`src/rtl/vm_pkg.sv`:
```
// Shared vending-machine definitions: coin denominations, hopper select codes
// and payout controller state encoding.
package vm_pkg;

    localparam int DENOM_5 = 5;
    localparam int DENOM_2 = 2;
    localparam int DENOM_1 = 1;

    localparam logic [2:0] COIN_NONE = 3'b000;
    localparam logic [2:0] COIN_5    = 3'b100;
    localparam logic [2:0] COIN_2    = 3'b010;
    localparam logic [2:0] COIN_1    = 3'b001;

    typedef logic [2:0] pay_state_t;

    localparam pay_state_t ST_IDLE     = 3'd0;
    localparam pay_state_t ST_SELECT   = 3'd1;
    localparam pay_state_t ST_DISPENSE = 3'd2;
    localparam pay_state_t ST_DONE     = 3'd3;
    localparam pay_state_t ST_FAULT    = 3'd4;

endpackage

```
`src/rtl/ack_timer.sv`:
```
// Loadable down-counter; expire flags terminal count while counting is enabled.
module ack_timer #(
    parameter int W = 5
) (
    input  logic         clk,
    input  logic         reset,
    input  logic         load,
    input  logic         en,
    input  logic [W-1:0] load_val,
    output logic         expire
);

    logic [W-1:0] count;

    always_ff @(posedge clk or posedge reset) begin
        if (reset) begin
            count <= '0;
        end else if (load) begin
            count <= load_val;
        end else if (en && (count != '0)) begin
            count <= count - 1'b1;
        end
    end

    assign expire = en && (count == '0);

endmodule

```
`src/rtl/change_payout_ctrl.sv`:
```
// Change payout controller: pays a requested amount with greedy 5/2/1 coins,
// one hopper request at a time, with a per-coin ack timeout.
//
// state    | meaning
// ---------+-----------------------------------------------
// IDLE     | ready for a request
// SELECT   | pick largest coin that fits remaining
// DISPENSE | coin_req held, waiting for hopper ack
// DONE     | one-cycle done pulse
// FAULT    | hopper timed out, locked until reset
module change_payout_ctrl
    import vm_pkg::*;
#(
    parameter int ACK_TIMEOUT = 16,
    parameter int AMT_W       = 8
) (
    input  logic             clk,
    input  logic             reset,
    input  logic             pay_valid,
    input  logic [AMT_W-1:0] pay_amount,
    output logic             pay_ready,
    output logic [2:0]       coin_req,
    input  logic             coin_ack,
    output logic [AMT_W-1:0] paid_total,
    output logic             done,
    output logic             fault
);

    localparam int TMR_W = $clog2(ACK_TIMEOUT + 1);

    pay_state_t       state;
    logic [AMT_W-1:0] remaining;
    logic [AMT_W-1:0] cur_denom;
    logic [2:0]       sel_coin;
    logic             tmr_expire;

    always_comb begin
        sel_coin = COIN_1;
        if (remaining >= AMT_W'(DENOM_5)) begin
            sel_coin = COIN_5;
        end else if (remaining >= AMT_W'(DENOM_2)) begin
            sel_coin = COIN_2;
        end
    end

    // The denomination in flight is recovered from the held hopper select.
    always_comb begin
        cur_denom = AMT_W'(DENOM_1);
        if (coin_req[2]) begin
            cur_denom = AMT_W'(DENOM_5);
        end else if (coin_req[1]) begin
            cur_denom = AMT_W'(DENOM_2);
        end
    end

    ack_timer #(.W(TMR_W)) u_ack_timer (
        .clk      (clk),
        .reset    (reset),
        .load     (state == ST_SELECT),
        .en       (state == ST_DISPENSE),
        .load_val (TMR_W'(ACK_TIMEOUT - 1)),
        .expire   (tmr_expire)
    );

    always_ff @(posedge clk or posedge reset) begin
        if (reset) begin
            state      <= ST_IDLE;
            remaining  <= '0;
            paid_total <= '0;
            coin_req   <= COIN_NONE;
        end else begin
            case (state)
                ST_IDLE: begin
                    if (pay_valid) begin
                        remaining  <= pay_amount;
                        paid_total <= '0;
                        state      <= (pay_amount == '0) ? ST_DONE : ST_SELECT;
                    end
                end
                ST_SELECT: begin
                    coin_req <= sel_coin;
                    state    <= ST_DISPENSE;
                end
                ST_DISPENSE: begin
                    // An ack on the expiring cycle still counts as delivered.
                    if (coin_ack) begin
                        remaining  <= remaining - cur_denom;
                        paid_total <= paid_total + cur_denom;
                        coin_req   <= COIN_NONE;
                        state      <= (remaining == cur_denom) ? ST_DONE : ST_SELECT;
                    end else if (tmr_expire) begin
                        coin_req <= COIN_NONE;
                        state    <= ST_FAULT;
                    end
                end
                ST_DONE: begin
                    state <= ST_IDLE;
                end
                ST_FAULT: begin
                    state <= ST_FAULT;
                end
                default: begin
                    state    <= ST_IDLE;
                    coin_req <= COIN_NONE;
                end
            endcase
        end
    end

    assign pay_ready = (state == ST_IDLE);
    assign done      = (state == ST_DONE);
    assign fault     = (state == ST_FAULT);

endmodule
```
`config.mk`:
```
export PLATFORM = ihp-sg13g2
export DESIGN_NAME = change_payout_ctrl
export DESIGN_NICKNAME = d
export VERILOG_FILES = /design/src/rtl/vm_pkg.sv /design/src/rtl/ack_timer.sv /design/src/rtl/change_payout_ctrl.sv
export SDC_FILE = /design/constraint.sdc
export NUM_CORES = 1
export LEC_CHECK = 0
export BUFFER_PORTS_ARGS = -buffer_cell sg13g2_buf_2
export CAP_MARGIN = 20
export CORE_MARGIN = 35
export CORE_UTILIZATION = 55
export CTS_CLUSTER_SIZE = 7
export DETAILED_ROUTE_END_ITERATION = 8
export GPL_TIMING_DRIVEN = 0
export PLACE_DENSITY = 0.78
export SKIP_LAST_GASP = 1
export SYNTH_ARGS = -nofsm -noshare
export SYNTH_HDL_FRONTEND = slang
export SYNTH_SLANG_ARGS = --single-unit
```
`constraint.sdc`:
```
create_clock -name clk -period 1.3 [get_ports clk]
set_input_delay 0.065 -clock clk [delete_from_list [all_inputs] [get_ports clk]]
set_output_delay 0.065 -clock clk [all_outputs]
set_load 0.1 [all_outputs]
```
# Word level (Yosys, flattened, before mapping)

Index checks and enable logic that the tools add are counted.

Latch bits: 0
Flip-flop bits (word level): 27
Bits in read-only memories: 0
Input bits: 12
Logic and storage cells: 52
Memories: 0
RAM bits: 0

Reductions and logical operators: 12
Bitwise logic cells: 1
Magnitude comparators: 2
Equality and inequality tests: 8
Shifts and indexed selects: 0
Multiply operators: 0
Divide/modulo/power cells: 0
Multiplexer cells: 21
Add/subtract/negate cells: 3

Operator list:

| kind                  | count |
|---|---|
| $mux W8               | 4 |
| $pmux W8 S2           | 2 |
| $mux W3               | 7 |
| $pmux W3 S4           | 1 |
| $mux W5               | 2 |
| $pmux W3 S3           | 1 |
| $add A8 B8 Y8         | 1 |
| $eq A8 B8 Y1          | 1 |
| $ge A8 B2 Y1 const B  | 1 |
| $ge A8 B3 Y1 const B  | 1 |
| $logic_not A8 Y1      | 1 |
| $mux W2               | 4 |
| $sub A8 B8 Y8         | 1 |
| $eq A3 B2 Y1 const B  | 2 |
| $logic_not A5 Y1      | 1 |
| $reduce_bool A5 Y1    | 1 |
| $sub A5 B1 Y5 const B | 1 |
| $ne A2 B2 Y1 const B  | 2 |
| $reduce_and A2 Y1     | 2 |
| $reduce_bool A2 Y1    | 2 |
| $eq A3 B1 Y1 const B  | 1 |
| $eq A3 B3 Y1 const B  | 1 |
| $logic_not A3 Y1      | 1 |
| $ne A3 B3 Y1 const B  | 1 |
| other kinds (4)       | 5 |

# Depth between registers and ports, before layout

Gate-level depths: netlist (run 1).

Word-level depth: 6
Gate-level depth with buffers: 7
Mapped depth without buffers: 6

# Hierarchy

A second synthesis (run 1) with hierarchy kept.

Cell total of the unflattened synthesis: 211
Area, all modules: 3064.2 µm²

Modules (own cells, without submodules):

| module             | seq. area each (µm²) | area each (µm²) | times used | cells an instance |
|---|---|---|---|---|
| change_payout_ctrl | 1077.8               | 2518.1          | 1          | 174 |
| ack_timer          | 244.9                | 546.1           | 1          | 37 |

# Worst setup path after synthesis (run 1)

OpenSTA, ideal clock, no wires.

Path type: register to register
From: register state[0]
To: register paid_total[4]
Arrival: 1347 ps
Cell stages (with the launch flop): 8
Data required time: 1178 ps
Setup slack: -169 ps
Buffers on the path: 2
Cell sequence: dfrbpq_1 buf_4 nor3_2 and2_1 buf_2 nor2_1 nand3_1 nand2b_1

Word-level cells in the longest chain between the ends: 3

Ends and longest elaborated chain:

| item                                                                       | RTL line                 | source |
|---|---|---|
| start: declaration                                                         | change_payout_ctrl.sv:31 | `pay_state_t state;` |
| start signal: assignment                                                   | change_payout_ctrl.sv:77 | `state <= (pay_amount == '0) ? ST_DONE : ST_SELECT;` |
| start signal: assignment                                                   | change_payout_ctrl.sv:90 | `state <= (remaining == cur_denom) ? ST_DONE : ST_SELECT;` |
| $logic_not A3 Y1 *                                                         | n/a                      |  |
| named net pay_ready                                                        | change_payout_ctrl.sv:21 | `output logic pay_ready,` |
| $ne A2 B2 Y1 (no source line) / $reduce_bool A2 Y1 (equally long branches) | n/a                      |  |
| $reduce_and A3 Y1 (no source line)                                         | n/a                      |  |
| end signal: assignment                                                     | change_payout_ctrl.sv:88 | `paid_total <= paid_total + cur_denom;` |
| end: declaration                                                           | change_payout_ctrl.sv:24 | `output logic [AMT_W-1:0] paid_total,` |

Mark *: on every way through the listed nets, which the timed path passes. The rest lies on a longest branch.
A chain may end at the register's enable or synchronous reset.

# Final worst setup path (run 1)

From: register state[2]
To: register remaining[7]

Word-level cells in the longest chain between the ends: 3

Ends and longest elaborated chain:

| item                                                                       | RTL line                 | source |
|---|---|---|
| $eq A3 B2 Y1 / $logic_not A3 Y1 (equally long branches)                    | change_payout_ctrl.sv:72 | `case (state)` |
| $ne A2 B2 Y1 (no source line) / $reduce_bool A2 Y1 (equally long branches) | n/a                      |  |
| $reduce_and A3 Y1 (no source line)                                         | n/a                      |  |
| end signal: assignment                                                     | change_payout_ctrl.sv:75 | `remaining <= pay_amount;` |
| end signal: assignment                                                     | change_payout_ctrl.sv:87 | `remaining <= remaining - cur_denom;` |
| end: declaration                                                           | change_payout_ctrl.sv:32 | `logic [AMT_W-1:0] remaining;` |

Parallel ways exist; a longest one is shown, timed or not.

==> summary.md, run 1 <==
| Metric | Value |
|---|---|
| R2R setup slack | `0.05 ns` |
| Max-fanout violation count | `0` |
| Ant diodes | `0` |
| Metal4 wire len | `~260 um` |
| CP Max Fanout | `8` |
| Largest stage delay, worst path | `approximately 0.26 ns` |
| Synth-to-layout area growth | `15.4%` |
| Design area | `0.00333 mm^2` |
| Final Util | `0.679` |
| HP Class | `in -> reg` |
| Worst Setup End Kind | `register` |
| Fmax | `0.802 GHz` |
| Complex-gate fraction of the synthesized area | `0.152` |
| Row count | `18` |
| Largest family of logic cells by synthesized area | `simple AND/OR/NAND/NOR gates` |
| Warnings, synthesis | `1` |
| Clk_skew | `a little under 0.009 ns` |
| FF-to-FF path depth | `5` |
| Congestion Overflow GR | `0` |
| LEAKAGE | `117 nW` |
| Final setup fails | `0` |
| Hold Vio Cnt, Final | `0` |
| Core box area | `around 0.0049 mm^2` |
| Fin crit period | `1.25 ns` |
| Post-synth cell types | `35` |
| Slowest CP cell | `nor3_2` |
| CP Launch Type | `register` |
| Syn Nets | `200` |
| Worst ir drop on vdd | `about 10 mV` |
| Via density per instance | `between 6 and 7` |
| Register bit total from synthesis | `27` |
| Max H-tree Level | `2` |
| Rel. slew slack | `0.881` |
| Die area | `0.0203 mm^2` |
| Placer Congestion | `just over 0.5` |
| Die Span X | `142 um` |
| Commonest non-fill, non-tap cell in the layout | `buf_2` |
| Fin nets | `about 240` |
| Worst reg2reg endpoint | `remaining[7]` |
| Io pins | `26` |
| Clock Tree Root | `buf_4` |
| Final wirelength | `6180 um` |
| CTS tree | `done` |
| Worst slew pin tran | `around 0.3 ns` |
| Worst-path clk slew | `0.06 ns` |
| Post-synthesis sequential area ratio | `0.459` |
| Num tapcells | `0` |
| Initial Util | `0.588` |
| Fraction of layout instances using a drive strength above 1 | `0.215` |
| Chip height | `142 um` |
| Avg Cell Area, Syn | `15.3 um^2` |
| Status | `complete, no violations` |
| Critical Path Source | `state[2]` |
| Global-route wire length before repair | `about 9500 um` |
| Dpl hpwl | `roughly 4800 um` |
| 1st-iter DRT viols | `112` |
| GR Util All Layers | `0.0413` |
| Max-Cap Viols | `0` |
| Setup WS pre-CTS | `-0.0162 ns` |
| Worst-path cell chain | `nand2b_2 > nor3_2 > nand3b_1 > o21ai_1 > or2_1` |
| Initial antenna violation count | `0` |
| XOR/XNOR share of the synthesized area | `0.0151` |
| DRC Markers | `0` |
| First-pass detailed-route iteration total | `4` |
| Worst Path Arrival | `1.33 ns` |
| DR WL Metal3 | `2870 um` |
| DP Area | `0.00320 mm^2` |
| Clock buffer depth | `2` |
| Cell area after synthesis | `0.00288 mm^2` |
| Port Buf Inserts | `25` |
| Syn Inst Count | `~190` |
| Most frequent cells in the layout | `buf_2, dfrbpq_1, o21ai_1, nand2_1, inv_1` |
| PnR worst setup slack | `around 0.053 ns` |
| Critical path class | `reg -> reg` |
| Tcrit/Tclk final | `0.959` |
| Critical Path RT | `1.39 ns` |
| Metal2 Routed Length | `3050 um` |
| Worst setup path endpoint | `remaining[7]` |
| TritonCTS Sinks | `27` |
| Largest net degree at the start of global routing | `9` |
| Simple-Gate Fraction of Synth Area | `0.293` |
| Total vias in the final route | `approximately 1500` |
| Wire per inst | `26.5 um` |
| Max Slew Vio Count | `0` |
| Num CTS Buffers | `5` |
| Vias in the first global route | `1469` |
| Mux cell area share after synthesis | `0.0315` |
| Clock latency on the worst-skew pair | `0.20 ns` |
| Crit Reg-Reg Startpoint | `state[2]` |
| Final ANT Viol Nets | `0` |
| Power per standard cell area | `about 1000 mW/mm^2` |
cell usage after synthesis:
library cell | n | area, um^2
a21o_1 | 3 | 38.1
a21oi_1 | 13 | 118
a221oi_1 | 3 | 43.5
a22oi_1 | 7 | 75.9
and2_1 | 3 | 27.2
and3_1 | 1 | 12.7
buf_1 | 1 | 7.26
buf_2 | 2 | 18.1
buf_4 | 1 | 14.5
buf_8 | 1 | 23.6
dfrbpq_1 | 27 | 1320
inv_1 | 13 | 70.8
inv_2 | 1 | 7.26
mux2_1 | 5 | 90.7
nand2_1 | 16 | 116
nand2_2 | 1 | 10.9
nand2b_1 | 9 | 81.6
nand2b_2 | 1 | 14.5
nand3_1 | 12 | 109
nand3b_1 | 3 | 38.1
nand4_1 | 1 | 10.9
nor2_1 | 11 | 79.8
nor2_2 | 1 | 10.9
nor2b_1 | 7 | 63.5
nor3_1 | 4 | 36.3
nor3_2 | 2 | 32.7
nor4_1 | 4 | 43.5
o21ai_1 | 18 | 163
or2_1 | 6 | 54.4
or2_2 | 2 | 21.8
or3_1 | 4 | 50.8
or3_2 | 1 | 14.5
or4_1 | 1 | 14.5
xnor2_1 | 2 | 29.0
xor2_1 | 1 | 14.5
worst max-delay path: cells and delay by family (launching register included):
family | cells | cell delay (ns)
compound gates | 1 | 0.15
flops | 1 | 0.24
simple gates | 4 | 0.74
power by group:
part | switching (mW) | internal (mW) | total, mW
clock network | 0.184 | 0.162 | 0.347
logic | 0.908 | 0.534 | 1.44
registers | 0.172 | 1.46 | 1.63
total | 1.26 | 2.16 | 3.42
final cells by class:
cell class,instances,area [um^2]
Timing Repair Buffer,37,321
Multi-Input combinational cell,142,1420
Fill cell,249,1570
Buffer,5,87.1
Clock buffer,7,87.1
Sequential cell,27,1320
Inverter,14,78.0
Clock inverter,1,5.44
repair_timing:
item,CTS,global route
hold buffers,0,0
gates resized for setup,1,2
cloned,0,0
pin swaps,0,3
setup buffers,0,4
endpoints found under the setup margin,3,10
per-stage QoR:
stage | power, mW | instances | setup TNS, ns | hold WS, ns
CTS | 3.38 | 229 | 0 | 0.0497
global route | 3.59 | 233 | -0.0119 | 0.0508
finish | 3.42 | 233 | 0 | 0.0591
global placement | 2.95 | 213 | 0 | 0.260
detailed placement | 3.03 | 221 | -0.0230 | 0.264
floorplan | 2.70 | 188 | -0.838 | 0.173
registers in the layout, indices dropped and copies added, names as in the netlist:
signal             cells
coin_req               3
state                  3
u_ack_timer.count      5
remaining              8
paid_total             8
cell families after synthesis:
family / count (synthesis)
AO/OA/AOI/OAI: 44
buffers and inverters: 19
multiplexers: 5
AND/OR/NAND/NOR: 90
flip-flops: 27
XOR/XNOR: 3
layer usage:
metal,GRT usage,vias to the layer above,share of wire
Metal1,-,769,-
Metal5,0,-,0
Metal2,0.100,722,0.49
Metal3,0.0683,47,0.47
Metal4,0,0,0.041
worst min-delay path by stage:
stage | endpoint | slack [ns] | cells past startpoint | from
2_1_floorplan | state[1] | 0.17 | 2 | pay_valid
3_3_place_gp | state[1] | 0.26 | 3 | pay_valid
3_5_place_dp | state[1] | 0.26 | 3 | pay_valid
4_1_cts | state[1] | 0.05 | 3 | pay_valid
5_1_grt | remaining[6] | 0.05 | 3 | pay_amount[6]
6_report | remaining[6] | 0.06 | 3 | pay_amount[6]
No activity file was read; power rests on OpenSTA's default activity.
==> run 2, diff against run 1 <==
- CTS_BUF_LIST: not set -> sg13g2_buf_16
==> summary.md, run 2 (synthesis results as in run 1) <==
| Metric | Value |
|---|---|
| First-pass detailed-route iteration total | `4 (unchanged)` |
| Final wirelength | `6250 um (+1.1%)` |
| Final setup fails | `0 (unchanged)` |
| Regs by FF count | `paid_total (8), remaining (8), u_ack_timer.count (5)` |
| Row count | `18 (unchanged)` |
| Fraction of layout instances using a drive strength above 1 | `0.215 (unchanged)` |
| Clk_skew | `0.00145 ns (-0.00722 ns)` |
| Hold_sp | `pay_valid` |
| Fmax | `0.810 GHz (+1.0%)` |
| Ant diodes | `0 (unchanged)` |
| Clock Tree Root | `buf_16` |
| R2R setup slack | `0.07 ns (about the same)` |
| Fin crit period | `1.23 ns (-0.0125 ns)` |
| Slowest CP cell | `nor3_2` |
| Core box area | `0.00490 mm^2 (unchanged)` |
| Placer Congestion | `0.504 (unchanged)` |
| Status | `complete, no violations` |
| Total vias in the final route | `1530 (-0.52%)` |
| Die Span X | `142 um (unchanged)` |
| Congestion Overflow GR | `0 (unchanged)` |
| Wire per inst | `26.8 um (+1.1%)` |
| Worst Hold End | `state[1]` |
| Tcrit/Tclk final | `0.950 (-0.00964)` |
| Critical Path RT | `1.32 ns (-0.07 ns)` |
| 1st-iter DRT viols | `120 (+7.1%)` |
| Final Power | `3.91 mW (+14%)` |
| CP Max Fanout | `8 (unchanged)` |
| Design area | `0.00348 mm^2 (+4.5%)` |
| Rel. slew slack | `0.879 (-0.00156)` |
| DR WL Metal3 | `2900 um (+0.77%)` |
| Buf+Inv Stages, Crit Path | `0 (unchanged)` |
| CP Launch Type | `register` |
| Largest stage delay, worst path | `0.27 ns (about the same)` |
| Max-Cap Viols | `0 (unchanged)` |
| Critical path class | `reg -> reg` |
| Largest net degree at the start of global routing | `9 (unchanged)` |
| Worst reg2reg endpoint | `remaining[7]` |
| Initial Util | `0.588 (unchanged)` |
| GR Util All Layers | `0.0423 (+0.000989)` |
| Most frequent cells in the layout | `buf_2, dfrbpq_1, o21ai_1, inv_1, nand2_1` |
| Crit Reg-Reg Startpoint | `state[2]` |
| Critical path's top delay family | `simple AND/OR/NAND/NOR gates` |
| Synth-to-layout area growth | `20.7%` |
| CTS tree | `done` |
| Worst-path clk slew | `0.02 ns (-0.04 ns)` |
| Worst Path Arrival | `1.26 ns (-0.07 ns)` |
| Max H-tree Level | `2 (unchanged)` |
| FF-to-FF path depth | `5 (unchanged)` |
| Dpl hpwl | `4810 um (unchanged)` |
| Fin nets | `244 (unchanged)` |
| HP Class | `in -> reg` |
| DP Area | `0.00320 mm^2 (unchanged)` |
| Port Buf Inserts | `25 (unchanged)` |
| Num CTS Buffers | `5 (unchanged)` |
| Io pins | `26 (unchanged)` |
| TritonCTS Sinks | `27 (unchanged)` |
| Via density per instance | `6.57 (-0.52%)` |
| Max Slew Vio Count | `0 (unchanged)` |
| Worst hold stages | `3 (unchanged)` |
| Die area | `0.0203 mm^2 (unchanged)` |
| Clock buffer depth | `2 (unchanged)` |
| Initial antenna violation count | `0 (unchanged)` |
| DRC Markers | `0 (unchanged)` |
| Metal2 Routed Length | `3130 um (+2.8%)` |
| Fill cells | `230 (-7.6%)` |
| Num tapcells | `0 (unchanged)` |
| LEAKAGE | `114 nW (-2.4%)` |
| Power per standard cell area | `1130 mW/mm^2 (+9.5%)` |
| Final ANT Viol Nets | `0 (unchanged)` |
| Max-fanout violation count | `0 (unchanged)` |
| Final Util | `0.710 (+0.0307)` |
| Worst Setup End Kind | `register` |
| Worst slew pin tran | `0.303 ns (+0.00391 ns)` |
| Hold Vio Cnt, Final | `0 (unchanged)` |
| Worst-path cell chain | `nand2b_2 > nor3_2 > nand3b_1 > and3_1 > or2_1` |
| Commonest non-fill, non-tap cell in the layout | `buf_2` |
| Vias in the first global route | `1462 (-0.48%)` |
| Worst ir drop on vdd | `8.10 mV (-19%)` |
| Metal4 wire len | `217 um (-15%)` |
| Global-route wire length before repair | `9610 um (+1.6%)` |
| Chip height | `142 um (unchanged)` |
| Clock latency on the worst-skew pair | `0.14 ns (-0.06 ns)` |
run 2: worst reg2reg max path, stage by stage (launching register included):
cell and delay, ns:
dfrbpq_1 0.23, nand2b_2 0.17, nor3_2 0.27, nand3b_1 0.22, and3_1 0.14, or2_1 0.10
run 2: repair_timing:
item,4_1_cts,5_1_grt
hold buffers,0,0
resized for setup,1,2
endpoints found under the hold margin,0,0
endpoints found under the setup margin,3,9
setup buffers,0,4
pin swaps,0,3
run 2: per-stage QoR:
stage	cells	setup slack, ns	TNS, ns	hold WS [ns]
final	233	0.0655	0	0.128
after global routing	233	-0.0213	-0.0213	0.133
after CTS	229	0.00680	0	0.117
after detailed placement	221	-0.0162	-0.0230	0.264
after global placement	213	0.135	0	0.260
after floorplan	188	-0.135	-0.838	0.173
run 2: layout make-up:
cell class	count	area, um^2	share of cell area
plain buffers	5	87.1	0.0251
flip-flops and latches	27	1320	0.381
clock inverters	3	16.3	0.00470
repair buffers	37	321	0.0924
multi-input cells	142	1420	0.409
inverters	14	78.0	0.0224
clock buffers	5	227	0.0652
run 2: worst max-delay path by stage:
| stage | start | to | slack (ns) | depth (start not counted) |
|---|---|---|---|---|
| final | state[2] | remaining[7] | 0.07 | 5 |
| after global routing | state[0] | remaining[1] | -0.02 | 8 |
| after CTS | remaining[0] | remaining[7] | 0.007 | 7 |
| after detailed placement | state[0] | remaining[1] | -0.02 | 8 |
| after global placement | state[2] | remaining[7] | 0.14 | 5 |
| after floorplan | state[0] | paid_total[4] | -0.13 | 7 |
run 2: power by group:
group          total, mW  switching [mW]  internal (mW)
clock              0.817           0.250          0.567
sequential          1.64           0.171           1.47
combinational       1.46           0.922          0.534
total               3.91            1.34           2.57
run 2: layer usage:
| metal | global-route usage | vias up | share of wire |
|---|---|---|---|
| Metal5 | 0 | - | 0 |
| Metal4 | 0 | 0 | 0.035 |
| Metal3 | 0.0693 | 51 | 0.46 |
| Metal2 | 0.103 | 708 | 0.50 |
| Metal1 | - | 771 | - |
